==> src/rtl/cam_framebuf_ctrl_if.sv <==
// Frame-buffer SRAM bus: the controller (master) drives address, write
// enable and write data; the single-port synchronous SRAM (slave) returns
// read data one cycle after the address is presented.
interface cam_framebuf_ctrl_if #(
    parameter int ADDR_W = 17
);
    logic [ADDR_W-1:0] mem_addr;
    logic              mem_we;
    logic [15:0]       mem_wdata;
    logic [15:0]       mem_rdata;

    modport master (
        output mem_addr,
        output mem_we,
        output mem_wdata,
        input  mem_rdata
    );

    modport slave (
        input  mem_addr,
        input  mem_we,
        input  mem_wdata,
        output mem_rdata
    );
endinterface

==> src/rtl/cam_framebuf_ctrl.sv <==
// Camera capture controller and frame-buffer arbiter.
// Assembles pairs of camera bytes into RGB565 pixels, addresses them into a
// WIDTH x HEIGHT frame, queues {addr, pixel} in a small FIFO and shares one
// single-port SRAM with the VGA reader, which always wins the slot.
module cam_framebuf_ctrl #(
    parameter int WIDTH      = 320,
    parameter int HEIGHT     = 240,
    parameter int ADDR_W     = 17,
    parameter int FIFO_DEPTH = 4
) (
    input  logic              clk,
    input  logic              reset,
    input  logic              start,
    input  logic              continuous,
    input  logic              cam_vref,
    input  logic              cam_href,
    input  logic              cam_valid,
    input  logic [7:0]        cam_data,
    input  logic              rd_req,
    input  logic [ADDR_W-1:0] rd_addr,
    output logic              rd_valid,
    output logic [15:0]       rd_data,
    cam_framebuf_ctrl_if.master mem,
    output logic              busy,
    output logic              frame_done,
    output logic              overflow
);

    localparam int COL_W   = ADDR_W + 1;
    localparam int LINE_W  = $clog2(HEIGHT + 1);
    localparam int PTR_W   = (FIFO_DEPTH > 1) ? $clog2(FIFO_DEPTH) : 1;
    localparam int ENTRY_W = ADDR_W + 16;

    localparam logic [COL_W-1:0]  WIDTH_C   = COL_W'(WIDTH);
    localparam logic [ADDR_W-1:0] WIDTH_A   = ADDR_W'(WIDTH);
    localparam logic [LINE_W-1:0] HEIGHT_L  = LINE_W'(HEIGHT);
    localparam logic [LINE_W-1:0] LAST_LINE = LINE_W'(HEIGHT - 1);
    localparam logic [PTR_W-1:0]  LAST_PTR  = PTR_W'(FIFO_DEPTH - 1);
    localparam logic [PTR_W:0]    DEPTH_C   = (PTR_W + 1)'(FIFO_DEPTH);

    typedef enum logic [1:0] {
        IDLE,
        ARMED,
        CAPTURE
    } state_t;

    state_t state;

    logic vref_q, vref_qq;
    logic href_q, href_qq;

    logic              phase;
    logic [7:0]        hi_byte;
    logic [COL_W-1:0]  col;
    logic [LINE_W-1:0] line;
    logic [ADDR_W-1:0] base;

    logic [ENTRY_W-1:0] fifo_mem [FIFO_DEPTH];
    logic [PTR_W-1:0]   wr_ptr, rd_ptr;
    logic [PTR_W:0]     count;

    logic rd_p1, rd_p2;

    logic              vref_rise, href_rise, href_fall;
    logic              in_capture, byte_ok, pix_done, in_range;
    logic              fifo_full, fifo_empty, push, pop, drop_full, frame_end;
    logic [ADDR_W-1:0] pix_addr;

    assign busy = (state != IDLE);

    // Edge detection, pixel completion and FIFO/arbiter handshakes.
    always_comb begin
        vref_rise  = vref_q & ~vref_qq;
        href_rise  = href_q & ~href_qq;
        href_fall  = ~href_q & href_qq;
        in_capture = (state == CAPTURE);
        frame_end  = in_capture & (vref_rise | (href_fall & (line == LAST_LINE)));
        byte_ok    = in_capture & ~vref_rise & href_q & cam_valid;
        // A byte coinciding with the href rise always starts a new pixel.
        pix_done   = byte_ok & phase & ~href_rise;
        in_range   = (col < WIDTH_C) & (line < HEIGHT_L);
        pix_addr   = base + col[ADDR_W-1:0];
        fifo_full  = (count == DEPTH_C);
        fifo_empty = (count == '0);
        push       = pix_done & in_range & ~fifo_full;
        drop_full  = pix_done & in_range & fifo_full;
        pop        = ~rd_req & ~fifo_empty;
    end

    // Register the camera sync lines once; edges compare against this copy.
    always_ff @(posedge clk or posedge reset) begin
        if (reset) begin
            vref_q  <= 1'b0;
            vref_qq <= 1'b0;
            href_q  <= 1'b0;
            href_qq <= 1'b0;
        end else begin
            vref_q  <= cam_vref;
            vref_qq <= vref_q;
            href_q  <= cam_href;
            href_qq <= href_q;
        end
    end

    // Capture FSM: frame sequencing, byte pairing, geometry and status flags.
    always_ff @(posedge clk or posedge reset) begin
        if (reset) begin
            state      <= IDLE;
            phase      <= 1'b0;
            hi_byte    <= '0;
            col        <= '0;
            line       <= '0;
            base       <= '0;
            frame_done <= 1'b0;
            overflow   <= 1'b0;
        end else begin
            frame_done <= frame_end;
            case (state)
                IDLE: begin
                    if (start) begin
                        state    <= ARMED;
                        overflow <= 1'b0;
                    end
                end
                ARMED: begin
                    if (vref_rise) begin
                        state <= CAPTURE;
                        phase <= 1'b0;
                        col   <= '0;
                        line  <= '0;
                        base  <= '0;
                    end
                end
                CAPTURE: begin
                    if (frame_end) begin
                        phase <= 1'b0;
                        col   <= '0;
                        line  <= '0;
                        base  <= '0;
                        if (!continuous) begin
                            state <= IDLE;
                        end else if (vref_rise) begin
                            state <= CAPTURE;
                        end else begin
                            state <= ARMED;
                        end
                    end else if (href_fall) begin
                        phase <= 1'b0;
                        col   <= '0;
                        line  <= line + 1'b1;
                        base  <= base + WIDTH_A;
                    end else if (byte_ok) begin
                        if (pix_done) begin
                            phase <= 1'b0;
                            if (drop_full) begin
                                overflow <= 1'b1;
                            end
                            // Column saturates at WIDTH: everything beyond is dropped anyway.
                            if (col < WIDTH_C) begin
                                col <= col + 1'b1;
                            end
                        end else begin
                            hi_byte <= cam_data;
                            phase   <= 1'b1;
                        end
                    end else if (href_rise) begin
                        phase <= 1'b0;
                    end
                end
                default: state <= IDLE;
            endcase
        end
    end

    // FIFO storage; contents need no reset because occupancy gates every read.
    always_ff @(posedge clk) begin
        if (push) begin
            fifo_mem[wr_ptr] <= {pix_addr, hi_byte, cam_data};
        end
    end

    // FIFO pointers and occupancy.
    always_ff @(posedge clk or posedge reset) begin
        if (reset) begin
            wr_ptr <= '0;
            rd_ptr <= '0;
            count  <= '0;
        end else begin
            if (push) begin
                wr_ptr <= (wr_ptr == LAST_PTR) ? '0 : wr_ptr + 1'b1;
            end
            if (pop) begin
                rd_ptr <= (rd_ptr == LAST_PTR) ? '0 : rd_ptr + 1'b1;
            end
            case ({push, pop})
                2'b10:   count <= count + 1'b1;
                2'b01:   count <= count - 1'b1;
                default: count <= count;
            endcase
        end
    end

    // SRAM slot arbitration (read first) and fixed-latency read return.
    always_ff @(posedge clk or posedge reset) begin
        if (reset) begin
            mem.mem_addr  <= '0;
            mem.mem_we    <= 1'b0;
            mem.mem_wdata <= '0;
            rd_p1         <= 1'b0;
            rd_p2         <= 1'b0;
            rd_valid      <= 1'b0;
            rd_data       <= '0;
        end else begin
            rd_p1    <= rd_req;
            rd_p2    <= rd_p1;
            rd_valid <= rd_p2;
            if (rd_p2) begin
                rd_data <= mem.mem_rdata;
            end
            if (rd_req) begin
                mem.mem_addr <= rd_addr;
                mem.mem_we   <= 1'b0;
            end else if (!fifo_empty) begin
                {mem.mem_addr, mem.mem_wdata} <= fifo_mem[rd_ptr];
                mem.mem_we <= 1'b1;
            end else begin
                mem.mem_we <= 1'b0;
            end
        end
    end

endmodule

==> src/flat_wrapper.sv <==
// flat-port wrapper written by rule: the top's interface ports become plain ports
module cam_framebuf_ctrl_flat 
#(
    parameter int WIDTH      = 320,
    parameter int HEIGHT     = 240,
    parameter int ADDR_W     = 17,
    parameter int FIFO_DEPTH = 4
)
  (clk, reset, start, continuous, cam_vref, cam_href, cam_valid, cam_data, rd_req, rd_addr, rd_valid, rd_data, busy, frame_done, overflow, mem_mem_addr, mem_mem_we, mem_mem_wdata, mem_mem_rdata);
  cam_framebuf_ctrl_if #(.ADDR_W(ADDR_W)) mem_i ();
  input  logic clk;
  input  logic reset;
  input  logic start;
  input  logic continuous;
  input  logic cam_vref;
  input  logic cam_href;
  input  logic cam_valid;
  input  logic [7:0] cam_data;
  input  logic rd_req;
  input  logic [ADDR_W-1:0] rd_addr;
  output logic rd_valid;
  output logic [15:0] rd_data;
  output logic busy;
  output logic frame_done;
  output logic overflow;
  output wire logic [$bits(mem_i.mem_addr)-1:0] mem_mem_addr;
  output wire logic [$bits(mem_i.mem_we)-1:0] mem_mem_we;
  output wire logic [$bits(mem_i.mem_wdata)-1:0] mem_mem_wdata;
  input wire logic [$bits(mem_i.mem_rdata)-1:0] mem_mem_rdata;
  assign mem_mem_addr = mem_i.mem_addr;
  assign mem_mem_we = mem_i.mem_we;
  assign mem_mem_wdata = mem_i.mem_wdata;
  assign mem_i.mem_rdata = mem_mem_rdata;
  cam_framebuf_ctrl #(.WIDTH(WIDTH), .HEIGHT(HEIGHT), .ADDR_W(ADDR_W), .FIFO_DEPTH(FIFO_DEPTH)) u_core (.clk(clk), .reset(reset), .start(start), .continuous(continuous), .cam_vref(cam_vref), .cam_href(cam_href), .cam_valid(cam_valid), .cam_data(cam_data), .rd_req(rd_req), .rd_addr(rd_addr), .rd_valid(rd_valid), .rd_data(rd_data), .mem(mem_i), .busy(busy), .frame_done(frame_done), .overflow(overflow));
endmodule
==> config.mk <==
export PLATFORM = ihp-sg13g2
export DESIGN_NAME = cam_framebuf_ctrl_flat
export DESIGN_NICKNAME = d
export VERILOG_FILES = /design/src/rtl/cam_framebuf_ctrl_if.sv /design/src/rtl/cam_framebuf_ctrl.sv /design/src/flat_wrapper.sv
export SDC_FILE = /design/constraint.sdc
export NUM_CORES = 1
export LEC_CHECK = 0
export BUFFER_PORTS_ARGS = -buffer_cell sg13g2_buf_2
export CORE_MARGIN = 30
export CORE_UTILIZATION = 44
export DETAILED_ROUTE_END_ITERATION = 7
export PLACE_DENSITY = 0.64
export SLEW_MARGIN = 20
export SYNTH_ARGS = -nofsm -noshare
export SYNTH_HDL_FRONTEND = slang
export SYNTH_SLANG_ARGS = --single-unit
==> constraint.sdc <==
create_clock -name clk -period 2.9 [get_ports clk]
set_input_delay 0.435 -clock clk [delete_from_list [all_inputs] [get_ports clk]]
set_output_delay 0.435 -clock clk [all_outputs]
set_load 0.005 [all_outputs]
After elaboration in Yosys (flattened, before gate mapping)
Memories as Yosys holds them, arrays and structs flattened.
Index checks and enable logic that the tools add are counted.

word-level totals
  bits in registers = 120
  bits in latches = 0
  bits in writable memories = 132
  memory bits (read-only) = 0
  bits of input ports = 49
  output and inout bits = 54
  word-level logic and storage cells = 139
  memories kept = 1

operators by class
  $add $sub $neg = 8
  multipliers = 0
  divide/modulo/power cells = 0
  $lt $le $gt $ge = 2
  eq/ne operators = 22
  shift-type cells = 0
  mux-type cells = 44
  bitwise logic cells = 27
  reductions and logical operators = 13

memory list
  memory           depth  width  rd ports  clocked after memory_dff  write ports  RTL line                 text
  u_core.fifo_mem  4      33     1         0                         1            cam_framebuf_ctrl.sv:58  logic [ENTRY_W-1:0] fifo_mem [FIFO_DEPTH];

operator list
  cell                   count
  $mux 18                6
  $mux 17                5
  $pmux 18 s2            1
  $pmux 17 s2            1
  $mux 8                 3
  $add 18x1->18 const B  1
  $lt 18x9->1 const B    1
  $add 17x17->17         1
  $add 17x9->17 const B  1
  $mux 1                 16
  $ne 2x2->1 const B     8
  $pmux 8 s2             1
  $and 1x1->1            15
  $mux 2                 7
  $ne 4x3->1 const B     3
  $not 1->1              11
  $reduce_and 5->1       2
  $reduce_and 3->1       3
  $add 8x1->8 const B    1
  $eq 2x2->1 const B     4
  $eq 8x8->1 const B     1
  $lt 8x8->1 const B     1
  $reduce_bool 2->1      4
  $reduce_and 7->1       1
  other kinds (15)       18

Longest topological paths before layout
Gate-level depths: netlist (run 1).

  word-level depth = 16
  mapped depth = 12
  depth with buffers taken out = 8

Worst setup path after synthesis (run 1)
Ideal clock, no wire load.

  path kind = input-to-reg
  from = input port cam_valid
  to = memory u_core.fifo_mem[3][10] (netlist name)
  library setup time = 0.122 ns
  arrival = 1.506 ns
  required time = 2.778 ns
  path slack = 1.272 ns
  cell stages on the path = 8
  buffers on the path = 2
  path through = nand4_1 > nor3_2 > and3_1 > buf_2 > nand2_2 > nor2_2 > buf_4 > mux2_1

between the ends
  word-level cells in the longest chain between the ends = 7

RTL lines
  element                       RTL line                  text
  start: declaration            flat_wrapper.sv:17        input logic cam_valid;
  $and 1x1->1                   cam_framebuf_ctrl.sv:78   byte_ok = in_capture & ~vref_rise & href_q & cam_valid;
  $and 1x1->1 (2 in series)     cam_framebuf_ctrl.sv:80   pix_done = byte_ok & phase & ~href_rise;
  $and 1x1->1 (2 in series)     cam_framebuf_ctrl.sv:85   push = pix_done & in_range & ~fifo_full;
  $mux 1                        cam_framebuf_ctrl.sv:177  if (push) begin
  $mux 1 (not written as such)  cam_framebuf_ctrl.sv:178  fifo_mem[wr_ptr] <= {pix_addr, hi_byte, cam_data};
  end: declaration              cam_framebuf_ctrl.sv:58

No other way between the ends.

Worst setup path after layout (run 1)
  from = register u_core.state[1]
  to = memory u_core.fifo_mem[1][2] (netlist name)

between the ends
  word-level cells in the longest chain between the ends = 10

RTL lines
  element                       RTL line                  text
  start: declaration            cam_framebuf_ctrl.sv:47   state_t state;
  start signal: assignment      cam_framebuf_ctrl.sv:108  state <= IDLE;
  start signal: assignment      cam_framebuf_ctrl.sv:121  state <= ARMED;
  start signal: assignment      cam_framebuf_ctrl.sv:127  state <= CAPTURE;
  $eq 2x2->1                    cam_framebuf_ctrl.sv:76   in_capture = (state == CAPTURE);
  $and 1x1->1 (3 in series)     cam_framebuf_ctrl.sv:78
  $and 1x1->1 (2 in series)     cam_framebuf_ctrl.sv:80
  $and 1x1->1 (2 in series)     cam_framebuf_ctrl.sv:85
  $mux 1                        cam_framebuf_ctrl.sv:177
  $mux 1 (not written as such)  cam_framebuf_ctrl.sv:178

No other way between the ends.

==> out/summary.txt, run 1 <==
PLACE
--------------------------------------------------------------------------------
Worst setup slack before clock tree synthesis .....................       616 ps
Final weighted congestion of routability-driven global placement ..        0.527
Port Buf Inserts ..................................................          102
Cell area after placement .........................................  0.0224 mm^2
Dpl hpwl ..........................................................    26,600 um

SYNTH
--------------------------------------------------------------------------------
Cell type with the largest total area after synthesis .............     dfrbpq_1
Number of standard cells after synthesis ..........................          955
Average cell area after synthesis .................................    21.9 um^2
Fraction of synthesized cell area taken by the top area cell type .        0.577
Ranking of synthesized cells by area .............................. dfrbpq_1, mux2_1, mux4_1, o21ai_1, nand2_1
Most frequent cell after synthesis ................................     dfrbpq_1
Number of storage elements in the synthesis netlist ...............          246
Post-synthesis instance area ......................................  0.0209 mm^2
Synthesis warning total ...........................................            1
Part of the Yosys area used for sequential elements ...............        0.577
Ranking of synthesized cells by instance count .................... dfrbpq_1, mux2_1, nand2_1
Library cells used by synthesis ...................................           37
Primary flip-flop cell chosen by synthesis mapping ................     dfrbpq_1

SETUP PATH
--------------------------------------------------------------------------------
Flop2flop setup slack .............................................       690 ps
Worst Setup Start Kind ............................................         flop
Category of the most critical setup path ..........................      reg2reg
Data arrival at the endpoint of the critical path .................      2380 ps
Critical Path Fanout Max ..........................................            8
Sort of element at the end of the critical path ...................         flop
Required time worst endpoint ......................................      3070 ps

RUN STATUS
--------------------------------------------------------------------------------
Outcome ........................................................... complete, no violations

PWR
--------------------------------------------------------------------------------
Leakage power total ...............................................      1570 nW
Portion of total power attributed to sequential cells .............        0.559
Power share of the clock group ....................................        0.303
Internal power summed over all cells ..............................      7.60 mW
Switching Power ...................................................      1.68 mW
Proportion of power drawn by combinational gates ..................        0.138
Max IR drop VDD ...................................................      5780 uV
Switching share of power ..........................................        0.181
Power per cell area ...............................................  386 mW/mm^2

DETAILED ROUTING
--------------------------------------------------------------------------------
Number of nets with antenna violations after routing ..............            0
Routed wire length ................................................    35,200 um
DRC violations left ...............................................            0
Violation count after the first detailed-routing iteration ........          254
Detailed-routing iteration count for the pre-antenna-repair pass ..            4
Vias per std cell .................................................         5.99
Mean routed wirelength per cell ...................................      28.7 um
Overall via count from detail_route ...............................        7,332

STA
--------------------------------------------------------------------------------
Fin. max-slew vios ................................................            0
Hold slack final ..................................................       200 ps
Clk_skew ..........................................................      4.05 ps
Worst Slack Setup Final ...........................................       694 ps
Final-layout setup total negative slack ...........................         0 ps
Setup violators final .............................................            0
Min Tclk post-route ...............................................      2210 ps
Fmax achieved .....................................................    0.453 GHz
Tightest Pin Transition ...........................................       559 ps
Final worst path period share .....................................        0.761
Headroom to the max-slew limit ....................................        0.777
Unrepaired setup endpoints after global routing ...................           no
Number of max-fanout violations in the final report ...............            0
Final number of hold-violating endpoints ..........................            0

FINISH
--------------------------------------------------------------------------------
Share of layout cells above drive strength 1 ......................        0.126
Area of the multi-input gates ..................................... 0.00781 mm^2
Post-route standard cell area excluding fillers ...................  0.0241 mm^2
Number of nets in the layout ......................................        1,274
Storage element area ..............................................  0.0121 mm^2
Fill count ........................................................        2,531
Area growth, synth to finish ......................................        15.4%
Ant diodes ........................................................            0

GLOBAL ROUTING
--------------------------------------------------------------------------------
Metal4 track demand over resource .................................            0
Pin count of the biggest net entering global routing ..............            9
Number of global-route vias before repair .........................        7,800
Initial antenna violation count ...................................            0
Metal3 track demand over resource in global routing ...............        0.106
Wire length of the first global-routing pass ......................    54,200 um
Peak-usage layer in the global routing report .....................       Metal2
Global-route congestion overflow total ............................            0
Overall Global Routing Usage ......................................       0.0596
Metal2 track demand over resource in global routing ...............        0.134

FLOORPLAN
--------------------------------------------------------------------------------
CORE AREA .........................................................  0.0468 mm^2
Horiz. Die Dim ....................................................       278 um
I/O pin count .....................................................          103
Die height ........................................................       278 um
Area of the die ...................................................  0.0772 mm^2
Effective utilization at floorplan ................................        0.446
FP Rows ...........................................................           57
TAP cells .........................................................            0

CLOCK NETWORK
--------------------------------------------------------------------------------
# clock sinks .....................................................          246
Depth of the CTS H-tree ...........................................            3
TritonCTS clock tree ..............................................        built
Number of buffers inserted during clock tree synthesis ............           40
Post CTS Setup Buffer Count .......................................            0
Root buffer cell ..................................................        buf_8
Clk Latency, worst-skew pair ......................................       290 ps
Bufs on Longest Clock Path ........................................            3
Number of gates resized after cts .................................            0
Cts-stage hold buffer count .......................................            0
Clock-pin transition on the worst setup and hold timing paths .....        20 ps

FLOW RUN
--------------------------------------------------------------------------------
Maxcap violations .................................................            0

HOLD PATH
--------------------------------------------------------------------------------
Worst hold path class .............................................      reg2reg

==> logic make-up after synthesis <==
logic type | after synthesis | share of synthesized area
XOR/XNOR | 46 | 0.0320
multiplexers | 158 | 0.169
other | 1 | 0.000348
buffers and inverters | 102 | 0.0485
AO/OA/AOI/OAI | 141 | 0.0646
AND/OR/NAND/NOR | 261 | 0.109
flip-flops | 246 | 0.577
==> path summary, 6_finish.rpt <==
kind,start,to,depth (start not counted)
max,u_core.state[1],u_core.fifo_mem[1][2],7
min,u_core.rd_p1,u_core.rd_p2,0
max reg2reg,u_core.state[1],u_core.fifo_mem[1][2],7
min reg2reg,u_core.rd_p1,u_core.rd_p2,0
max in group asynchronous,reset,u_core.base[8],5
min in group asynchronous,reset,u_core.rd_data[15],2
==> through the flow <==
step / utilization / power, mW / std cells
2_1_floorplan: - / 6.26 / 1086
3_3_place_gp: 0.479 / 6.52 / 1183
3_5_place_dp: 0.479 / 6.53 / 1183
4_1_cts: 0.514 / 9.36 / 1225
5_1_grt: 0.514 / 9.60 / 1225
6_report: 0.514 / 9.29 / 1225
==> layout by cell type (no fill, tap or decap), types with 26 or more instances in the layout <==
master | netlist | layout
a21oi_1 | 44 | 44
nor2_1 | 50 | 50
buf_16 | 0 | 32
mux4_1 | 33 | 33
o21ai_1 | 79 | 79
nand2_1 | 83 | 83
tiehi | 1 | 132
buf_1 | 44 | 78
mux2_1 | 125 | 125
xnor2_1 | 28 | 28
buf_2 | 14 | 103
dfrbpq_1 | 246 | 246
nand3_1 | 26 | 26
==> final cells by class <==
cell class,count,area share
Sequential cell,246,0.500
Inverter,18,0.00407
Clock inverter,1,0.000301
Tie cell,132,0.0398
Clock buffer,41,0.0691
Timing Repair Buffer,181,0.0623
Multi-Input combinational cell,606,0.324
==> worst max-delay path, stage by stage, from the launching register on <==
cell,delay [ps]
dfrbpq_1,250
nor2b_2,170
nand4_1,300
nor3_2,290
and3_1,250
nand3_1,370
buf_1,280
mux2_1,180
==> routing by layer <==
metal | routed length (um) | up-vias
Metal3 | 17500 | 41
Metal1 | - | 3969
Metal5 | 28 | -
Metal2 | 17500 | 3315
Metal4 | 195 | 7
==> power groups by stage <==
| stage | registers (mW) | logic, mW | clock network, mW |
|---|---|---|---|
| 2_1_floorplan | 5.13 | 1.13 | 0 |
| 5_1_grt | 5.23 | 1.40 | 2.97 |
| 3_5_place_dp | 5.23 | 1.30 | 0 |
| 3_3_place_gp | 5.23 | 1.29 | 0 |
| 6_report | 5.19 | 1.29 | 2.82 |
| 4_1_cts | 5.20 | 1.31 | 2.85 |
==> state kept, by name, summed over array words and instances, names as in the netlist, 2 cells and up <==
name / count
u_core.hi_byte: 8
u_core.state: 2
u_core.wr_ptr: 2
u_core.fifo_mem: 132
u_core.col: 18
u_core.mem.mem_wdata: 16
u_core.rd_ptr: 2
u_core.count: 3
u_core.rd_data: 16
u_core.line: 8
u_core.base: 11
u_core.mem.mem_addr: 17
Note: power is estimated with default switching activity, not from simulation.
==> run 2, diff against run 1 <==
--- a/config.mk
+++ b/config.mk
@@ -5,11 +5,12 @@
 export SDC_FILE = /design/constraint.sdc
 export NUM_CORES = 1
 export LEC_CHECK = 0
+export ABC_AREA = 1
 export BUFFER_PORTS_ARGS = -buffer_cell sg13g2_buf_2
 export CORE_MARGIN = 30
 export CORE_UTILIZATION = 44
 export DETAILED_ROUTE_END_ITERATION = 7
-export PLACE_DENSITY = 0.64
+export PLACE_DENSITY = 0.66
 export SLEW_MARGIN = 20
 export SYNTH_ARGS = -nofsm -noshare
 export SYNTH_HDL_FRONTEND = slang
==> constraint.sdc (replaced) <==
create_clock -name clk -period 1.8 [get_ports clk]
set_input_delay 0.27 -clock clk [delete_from_list [all_inputs] [get_ports clk]]
set_output_delay 0.27 -clock clk [all_outputs]
set_load 0.005 [all_outputs]
==> out/summary.txt, run 2 <==
STA
--------------------------------------------------------------------------------
Min Tclk post-route ...............................................      1690 ps   -513 ps
Setup violators final .............................................            0   unchanged
Clk_skew ..........................................................      10.8 ps   +6.79 ps
Fmax achieved .....................................................    0.590 GHz   +30%
Fin. max-slew vios ................................................            0   unchanged
Final worst path period share .....................................        0.941   +0.180
Number of max-fanout violations in the final report ...............            0   unchanged
Headroom to the max-slew limit ....................................        0.868   +0.0910
Tightest Pin Transition ...........................................       331 ps   -228 ps
Final number of hold-violating endpoints ..........................            0   unchanged

PLACE
--------------------------------------------------------------------------------
Port Buf Inserts ..................................................          102   unchanged
Cell area after placement .........................................  0.0227 mm^2   +1.5%
Final weighted congestion of routability-driven global placement ..        0.498   -5.4%
Dpl hpwl ..........................................................    31,200 um   +17%

SETUP PATH
--------------------------------------------------------------------------------
Required time worst endpoint ......................................      1960 ps   -1110 ps
Category of the most critical setup path ..........................      reg2reg
Data arrival at the endpoint of the critical path .................      1850 ps   -530 ps
Flop2flop setup slack .............................................       110 ps   -590 ps
Worst Setup Start Kind ............................................         flop
Crit Reg-Reg Endpoint ............................................. u_core.fifo_mem[0][12]
Sort of element at the end of the critical path ...................         flop
Worst Reg-to-Reg Cells ............................................           14   +7
Critical Path Fanout Max ..........................................            8   unchanged
Worst reg2reg startpoint .......................................... u_core.state[1]

FINISH
--------------------------------------------------------------------------------
Share of layout cells above drive strength 1 ......................        0.122   -0.00418
Storage element area ..............................................  0.0121 mm^2   unchanged
Area growth, synth to finish ......................................        20.1%
Number of nets in the layout ......................................        1,637   +28%
Fill count ........................................................        2,550   +0.75%
Leading cell type in the layout, fill and taps excluded ...........      nand2_1
Post-route standard cell area excluding fillers ...................  0.0245 mm^2   +1.9%
Registers with the most flip-flops ................................ u_core.fifo_mem (132), u_core.col (18), u_core.mem.mem_addr (17)
Ant diodes ........................................................            0   unchanged
Commonest cells after routing, fill and taps aside ................ nand2_1, dfrbpq_1, o21ai_1
Most flop-heavy register .......................................... u_core.fifo_mem
Flip-flop count of the largest register after layout ..............          132   unchanged
Area of the multi-input gates ..................................... 0.00705 mm^2   -9.7%

HOLD PATH
--------------------------------------------------------------------------------
End of the worst hold path ........................................ u_core.vref_q
Number of cells on the worst hold path ............................            1   +1
Start point of the worst hold path ................................     cam_vref
Worst hold path class .............................................       in2reg

DETAILED ROUTING
--------------------------------------------------------------------------------
Metal4 WL .........................................................       748 um   +280%
Violation count after the first detailed-routing iteration ........          346   +36%
Vias per std cell .................................................         5.69   -5.0%
Detailed-routing iteration count for the pre-antenna-repair pass ..            4   unchanged
DRC violations left ...............................................            0   unchanged
Number of nets with antenna violations after routing ..............            0   unchanged
Routed wire length ................................................    39,700 um   +13%
Mean routed wirelength per cell ...................................      25.0 um   -13%
Metal3 layer wire length in the routed design .....................    16,900 um   -3.4%
Metal2 wire length ................................................    22,100 um   +26%
Overall via count from detail_route ...............................        9,028   +23%

FLOORPLAN
--------------------------------------------------------------------------------
CORE AREA .........................................................  0.0455 mm^2   -2.8%
Horiz. Die Dim ....................................................       276 um   -0.84%
Die height ........................................................       276 um   -0.84%
TAP cells .........................................................            0   unchanged
Effective utilization at floorplan ................................        0.449   +0.00326
Area of the die ...................................................  0.0759 mm^2   -1.7%
FP Rows ...........................................................           56   -1.8%
I/O pin count .....................................................          103   unchanged

SYNTH
--------------------------------------------------------------------------------
Synthesis warning total ...........................................            1   unchanged
Ranking of synthesized cells by instance count .................... nand2_1, dfrbpq_1, o21ai_1
Area share of and/or/nand/nor cells after synthesis ...............        0.156   +0.0474
Number of standard cells after synthesis ..........................        1,245   +30%
Library cells used by synthesis ...................................           29   -22%
XOR/XNOR Fraction of Synth Area ...................................      0.00781   -0.0242
Multiplexer share of the synthesized area .........................       0.0240   -0.145
Fraction of synthesized cell area taken by the top area cell type .        0.590   +0.0126
Most frequent cell after synthesis ................................      nand2_1
Part of the Yosys area used for sequential elements ...............        0.590   +0.0126
Dominant combinational cell family by area after synthesis ........ compound AO/OA/AOI/OAI gates
Fraction of the mapped netlist area in compound gates .............        0.157   +0.0921
Ranking of synthesized cells by area .............................. dfrbpq_1, nand2_1, o21ai_1, a21oi_1, inv_1
Cell type with the largest total area after synthesis .............     dfrbpq_1
Number of storage elements in the synthesis netlist ...............          246   unchanged
Post-synthesis instance area ......................................  0.0204 mm^2   -2.1%
Primary flip-flop cell chosen by synthesis mapping ................     dfrbpq_1
Average cell area after synthesis .................................    16.4 um^2   -25%

PWR
--------------------------------------------------------------------------------
Leakage power total ...............................................      1440 nW   -8.2%
Total power of the final layout ...................................      16.1 mW   +73%
Power per cell area ...............................................  655 mW/mm^2   +70%
Max IR drop VDD ...................................................    15,800 uV   +170%

GLOBAL ROUTING
--------------------------------------------------------------------------------
Initial antenna violation count ...................................            0   unchanged
Wire length of the first global-routing pass ......................    61,700 um   +14%
Overall Global Routing Usage ......................................       0.0682   +0.00860
Global-route congestion overflow total ............................            0   unchanged
Pin count of the biggest net entering global routing ..............            9   unchanged
Number of global-route vias before repair .........................        9,195   +18%

CLOCK NETWORK
--------------------------------------------------------------------------------
# clock sinks .....................................................          246   unchanged
Cts-stage hold buffer count .......................................            0   unchanged
TritonCTS clock tree ..............................................        built
Clk Latency, worst-skew pair ......................................       300 ps   about the same
Root buffer cell ..................................................        buf_8
Bufs on Longest Clock Path ........................................            3   unchanged
Depth of the CTS H-tree ...........................................            3   unchanged
Number of buffers inserted during clock tree synthesis ............           40   unchanged
Clock-pin transition on the worst setup and hold timing paths .....        20 ps   about the same

FLOW RUN
--------------------------------------------------------------------------------
Maxcap violations .................................................            0   unchanged

RUN STATUS
--------------------------------------------------------------------------------
Outcome ........................................................... complete, no violations

==> run 2: cell types whose count changed after synthesis, moves of 10 or more <==
cell	change
o21ai_1	+138
buf_8	-10
mux4_1	-33
nand2_1	+195
nor2b_1	-18
xor2_1	-15
a21oi_1	+53
inv_1	+112
a22oi_1	+17
xnor2_1	-20
mux2_1	-98
==> run 2: area by class of cell <==
cell class              instances  area share
repair buffers                238      0.0840
flip-flops and latches        246       0.491
inverters                     135      0.0307
clock inverters                 1    0.000296
clock buffers                  41      0.0678
multi-input cells             795       0.287
tie cells                     132      0.0390
==> run 2: timing repair <==
| action | 4_1_cts | 5_1_grt |
|---|---|---|
| setup buffers | 1 | 9 |
| setup endpoints to repair | 11 | 111 |
| pin swaps | 1 | 7 |
| gates resized for setup | 0 | 15 |
==> run 2: worst max-delay path by stage <==
stage	start	endpoint	depth (start not counted)
after floorplan	reset	u_core.base[10]	1
after global placement	u_core.state[1]	u_core.fifo_mem[3][26]	12
after detailed placement	u_core.state[1]	u_core.fifo_mem[3][26]	12
after CTS	u_core.state[1]	u_core.fifo_mem[0][13]	12
after global routing	u_core.state[1]	u_core.fifo_mem[0][20]	14
final	u_core.state[1]	u_core.fifo_mem[0][12]	14
==> run 2: power breakdown <==
| group | switching (mW) | internal [mW] |
|---|---|---|
| Clock | 1.58 | 2.95 |
| Combinational | 1.77 | 1.05 |
| Sequential | 0.325 | 8.41 |
==> run 2: kinds of logic (layout without fill, tap and decap cells) <==
kind of cell,count (synthesis),after routing
muxes,27,27
AOI/OAI and AO/OA,345,345
other,1,132
xor gates and xnor gates,11,11
DFF,246,246
buffers and inverters,203,415
and+or+nand+nor,412,412
==> run 2: per-layer routing <==
layer,vias up,share of wire,GRT usage
Metal1,4853,-,-
Metal3,129,0.42,0.107
Metal5,-,0,0
Metal2,4046,0.56,0.172
Metal4,0,0.019,0.000674
==> run 2: worst max-delay path, cell delays in order, from the launching register on <==
cell and delay, ps:
dfrbpq_1 200, inv_2 40, nor2_2 60, inv_2 60
nor2_2 90, nand3_1 120, buf_1 110, inv_1 50
nand4_1 140, nor2_2 140, nand3_1 120, buf_4 110
buf_4 100, buf_1 140, o21ai_1 110
==> run 2: per-stage QoR <==
step,TNS [ps],worst slack (ps),hold WS [ps],utilization,cells
floorplan,0,323,184,-,1376
global placement,0,72.4,184,0.500,1536
detailed placement,-63.9,-24.4,186,0.500,1536
CTS,0,8.67,43.8,0.537,1579
global route,-78.3,-21.6,30.4,0.539,1588
finish,0,106,71.2,0.539,1588
==> run 3, diff against run 2 <==
--- a/config.mk
+++ b/config.mk
@@ -8,9 +8,10 @@
 export ABC_AREA = 1
 export BUFFER_PORTS_ARGS = -buffer_cell sg13g2_buf_2
 export CORE_MARGIN = 30
-export CORE_UTILIZATION = 44
+export CORE_UTILIZATION = 45
 export DETAILED_ROUTE_END_ITERATION = 7
-export PLACE_DENSITY = 0.66
+export PLACE_DENSITY = 0.68
+export REMOVE_ABC_BUFFERS = 1
 export SLEW_MARGIN = 20
 export SYNTH_ARGS = -nofsm -noshare
 export SYNTH_HDL_FRONTEND = slang
==> out/summary.txt, run 3 (synthesized netlist as in run 2, its figures left out) <==
RUN STATUS
-------------------------------------------------------------------------------
Outcome .......................................................... complete, no violations

SETUP PATH
-------------------------------------------------------------------------------
Data arrival at the endpoint of the critical path ................      1810 ps   -40 ps
Sort of element at the end of the critical path ..................         flop
Critical Path Fanout Max .........................................            8   unchanged
Worst Setup Start Kind ...........................................         flop
Category of the most critical setup path .........................      reg2reg
Required time worst endpoint .....................................      1960 ps   about the same

CLOCK NETWORK
-------------------------------------------------------------------------------
Depth of the CTS H-tree ..........................................            3   unchanged
TritonCTS clock tree .............................................        built
Root buffer cell .................................................        buf_8
Clock-pin transition on the worst setup and hold timing paths ....        20 ps   about the same
Number of buffers inserted during clock tree synthesis ...........           40   unchanged
Clk Latency, worst-skew pair .....................................       290 ps   about the same
Bufs on Longest Clock Path .......................................            3   unchanged
# clock sinks ....................................................          246   unchanged

FLOORPLAN
-------------------------------------------------------------------------------
Effective utilization at floorplan ...............................        0.454   +0.00507
I/O pin count ....................................................          103   unchanged
CORE AREA ........................................................  0.0450 mm^2   -1.1%
Area of the die ..................................................  0.0746 mm^2   -1.7%
Horiz. Die Dim ...................................................       273 um   -0.87%
FP Rows ..........................................................           56   unchanged
Die height .......................................................       273 um   -0.87%
TAP cells ........................................................            0   unchanged

DETAILED ROUTING
-------------------------------------------------------------------------------
Number of nets with antenna violations after routing .............            0   unchanged
Metal3 layer wire length in the routed design ....................    17,300 um   +2.7%
Overall via count from detail_route ..............................        8,952   -0.84%
Mean routed wirelength per cell ..................................      24.5 um   -1.9%
DRC violations left ..............................................            0   unchanged
Detailed-routing iteration count for the pre-antenna-repair pass .            4   unchanged
Vias per std cell ................................................         5.63   -0.97%
Metal4 WL ........................................................       700 um   -6.4%
Metal2 wire length ...............................................    21,000 um   -5.1%
Violation count after the first detailed-routing iteration .......          384   +11%
Routed wire length ...............................................    39,000 um   -1.8%

FINISH
-------------------------------------------------------------------------------
Area growth, synth to finish .....................................        20.4%
Flip-flop count of the largest register after layout .............          132   unchanged
Registers with the most flip-flops ............................... u_core.fifo_mem (132), u_core.col (18), u_core.mem.mem_addr (17)
Commonest cells after routing, fill and taps aside ............... nand2_1, dfrbpq_1, o21ai_1
Fill count .......................................................        2,472   -3.1%
Leading cell type in the layout, fill and taps excluded ..........      nand2_1
Post-route non-filler standard cell count ........................        1,590   +0.13%
Area of the multi-input gates .................................... 0.00706 mm^2   +0.15%
Number of nets in the layout .....................................        1,639   +0.12%
Most flop-heavy register ......................................... u_core.fifo_mem
Storage element area .............................................  0.0121 mm^2   about the same
Share of layout cells above drive strength 1 .....................        0.129   +0.00739
Ant diodes .......................................................            0   unchanged

PLACE
-------------------------------------------------------------------------------
Port Buf Inserts .................................................          102   unchanged
Final weighted congestion of routability-driven global placement .        0.533   +7.0%
Cells after DPL ..................................................        1,533   -0.20%
Dpl hpwl .........................................................    30,100 um   -3.8%

STA
-------------------------------------------------------------------------------
Tightest Pin Transition ..........................................       285 ps   -46.2 ps
Fin. max-slew vios ...............................................            0   unchanged
Final number of hold-violating endpoints .........................            0   unchanged
Fmax achieved ....................................................    0.604 GHz   +2.3%
Final worst path period share ....................................        0.920   -0.0209
Setup violators final ............................................            0   unchanged
Clk_skew .........................................................      4.49 ps   -6.34 ps
Min Tclk post-route ..............................................      1660 ps   -37.6 ps
Number of max-fanout violations in the final report ..............            0   unchanged
Headroom to the max-slew limit ...................................        0.887   +0.0184

HOLD PATH
-------------------------------------------------------------------------------
Worst hold path class ............................................       in2reg

PWR
-------------------------------------------------------------------------------
Max IR drop VDD ..................................................      7840 uV   -50%
Leakage power total ..............................................      1410 nW   -1.8%
Total power of the final layout ..................................      16.0 mW   -0.26%
Power per cell area ..............................................  652 mW/mm^2   -0.50%

GLOBAL ROUTING
-------------------------------------------------------------------------------
Pin count of the biggest net entering global routing .............            9   unchanged
Wire length of the first global-routing pass .....................    60,400 um   -2.2%
Overall Global Routing Usage .....................................       0.0681   -0.0000896
Initial antenna violation count ..................................            0   unchanged
Number of global-route vias before repair ........................        9,308   +1.2%
Global-route congestion overflow total ...........................            0   unchanged

FLOW RUN
-------------------------------------------------------------------------------
Maxcap violations ................................................            0   unchanged

-- run 3: cell types whose count changed in the layout (fill, tap and decap cells not counted), sizes merged --
cell / previous run / this run
buf: 279 / 281
-- run 3: metrics by stage --
stage               hold WS [ps]  setup WS, ps  instance area, um^2  TNS [ps]   util
finish                      71.6           144                24600         0  0.547
floorplan                    184          -681                20800   -147400      -
global placement             189         -40.7                22700      -610  0.505
CTS                         46.7          35.6                24400         0  0.543
global route                37.9         -4.25                24600     -8.46  0.547
detailed placement           187         -77.7                22700     -1660  0.505
-- run 3: worst max-delay path, stage by stage, from the launching register on --
cell and delay, ps:
dfrbpq_2 190, inv_2 30, nor2_2 60, inv_2 50, nor2_2 80, nand3_1 90
buf_4 100, nor3_2 90, nand3_1 140, buf_1 100, buf_2 90, nor3_2 120
buf_8 110, inv_4 40, buf_2 130, o21ai_1 90
-- run 3: worst paths after layout --
check	startpoint	to	slack [ps]	depth (start not counted)
setup / recovery	u_core.state[1]	u_core.fifo_mem[1][6]	140	15
hold / removal	cam_vref	u_core.vref_q	70	1
setup reg to reg	u_core.state[1]	u_core.fifo_mem[1][6]	140	15
hold reg to reg	u_core.rd_p1	u_core.rd_p2	190	0
max in group asynchronous	reset	u_core.vref_q	860	4
min in group asynchronous	reset	u_core.count[2]	560	3
-- run 3: power by group --
group,switching (mW),internal [mW]
Combinational,1.74,1.04
Sequential,0.327,8.41
Clock,1.57,2.95
-- run 3: layout make-up --
type | count | area share
repair buffers | 240 | 0.0857
flip-flops and latches | 246 | 0.490
clock buffers | 41 | 0.0676
clock inverters | 1 | 0.000295
inverters | 135 | 0.0306
multi-input cells | 795 | 0.287
tie cells | 132 | 0.0389
-- run 3: timing repair --
action | in CTS | in global routing
gates cloned | 0 | 0
pin swaps | 3 | 10
resized for setup | 0 | 31
endpoints found under the setup margin | 52 | 129
hold buffers | 0 | 0
setup buffers | 4 | 11
-- run 3: metal layers --
metal | vias to the layer above | part of all wire | track usage
Metal5 | - | 0 | 0
Metal4 | 0 | 0.018 | 0
Metal3 | 117 | 0.44 | 0.111
Metal2 | 3989 | 0.54 | 0.167
Metal1 | 4846 | - | -
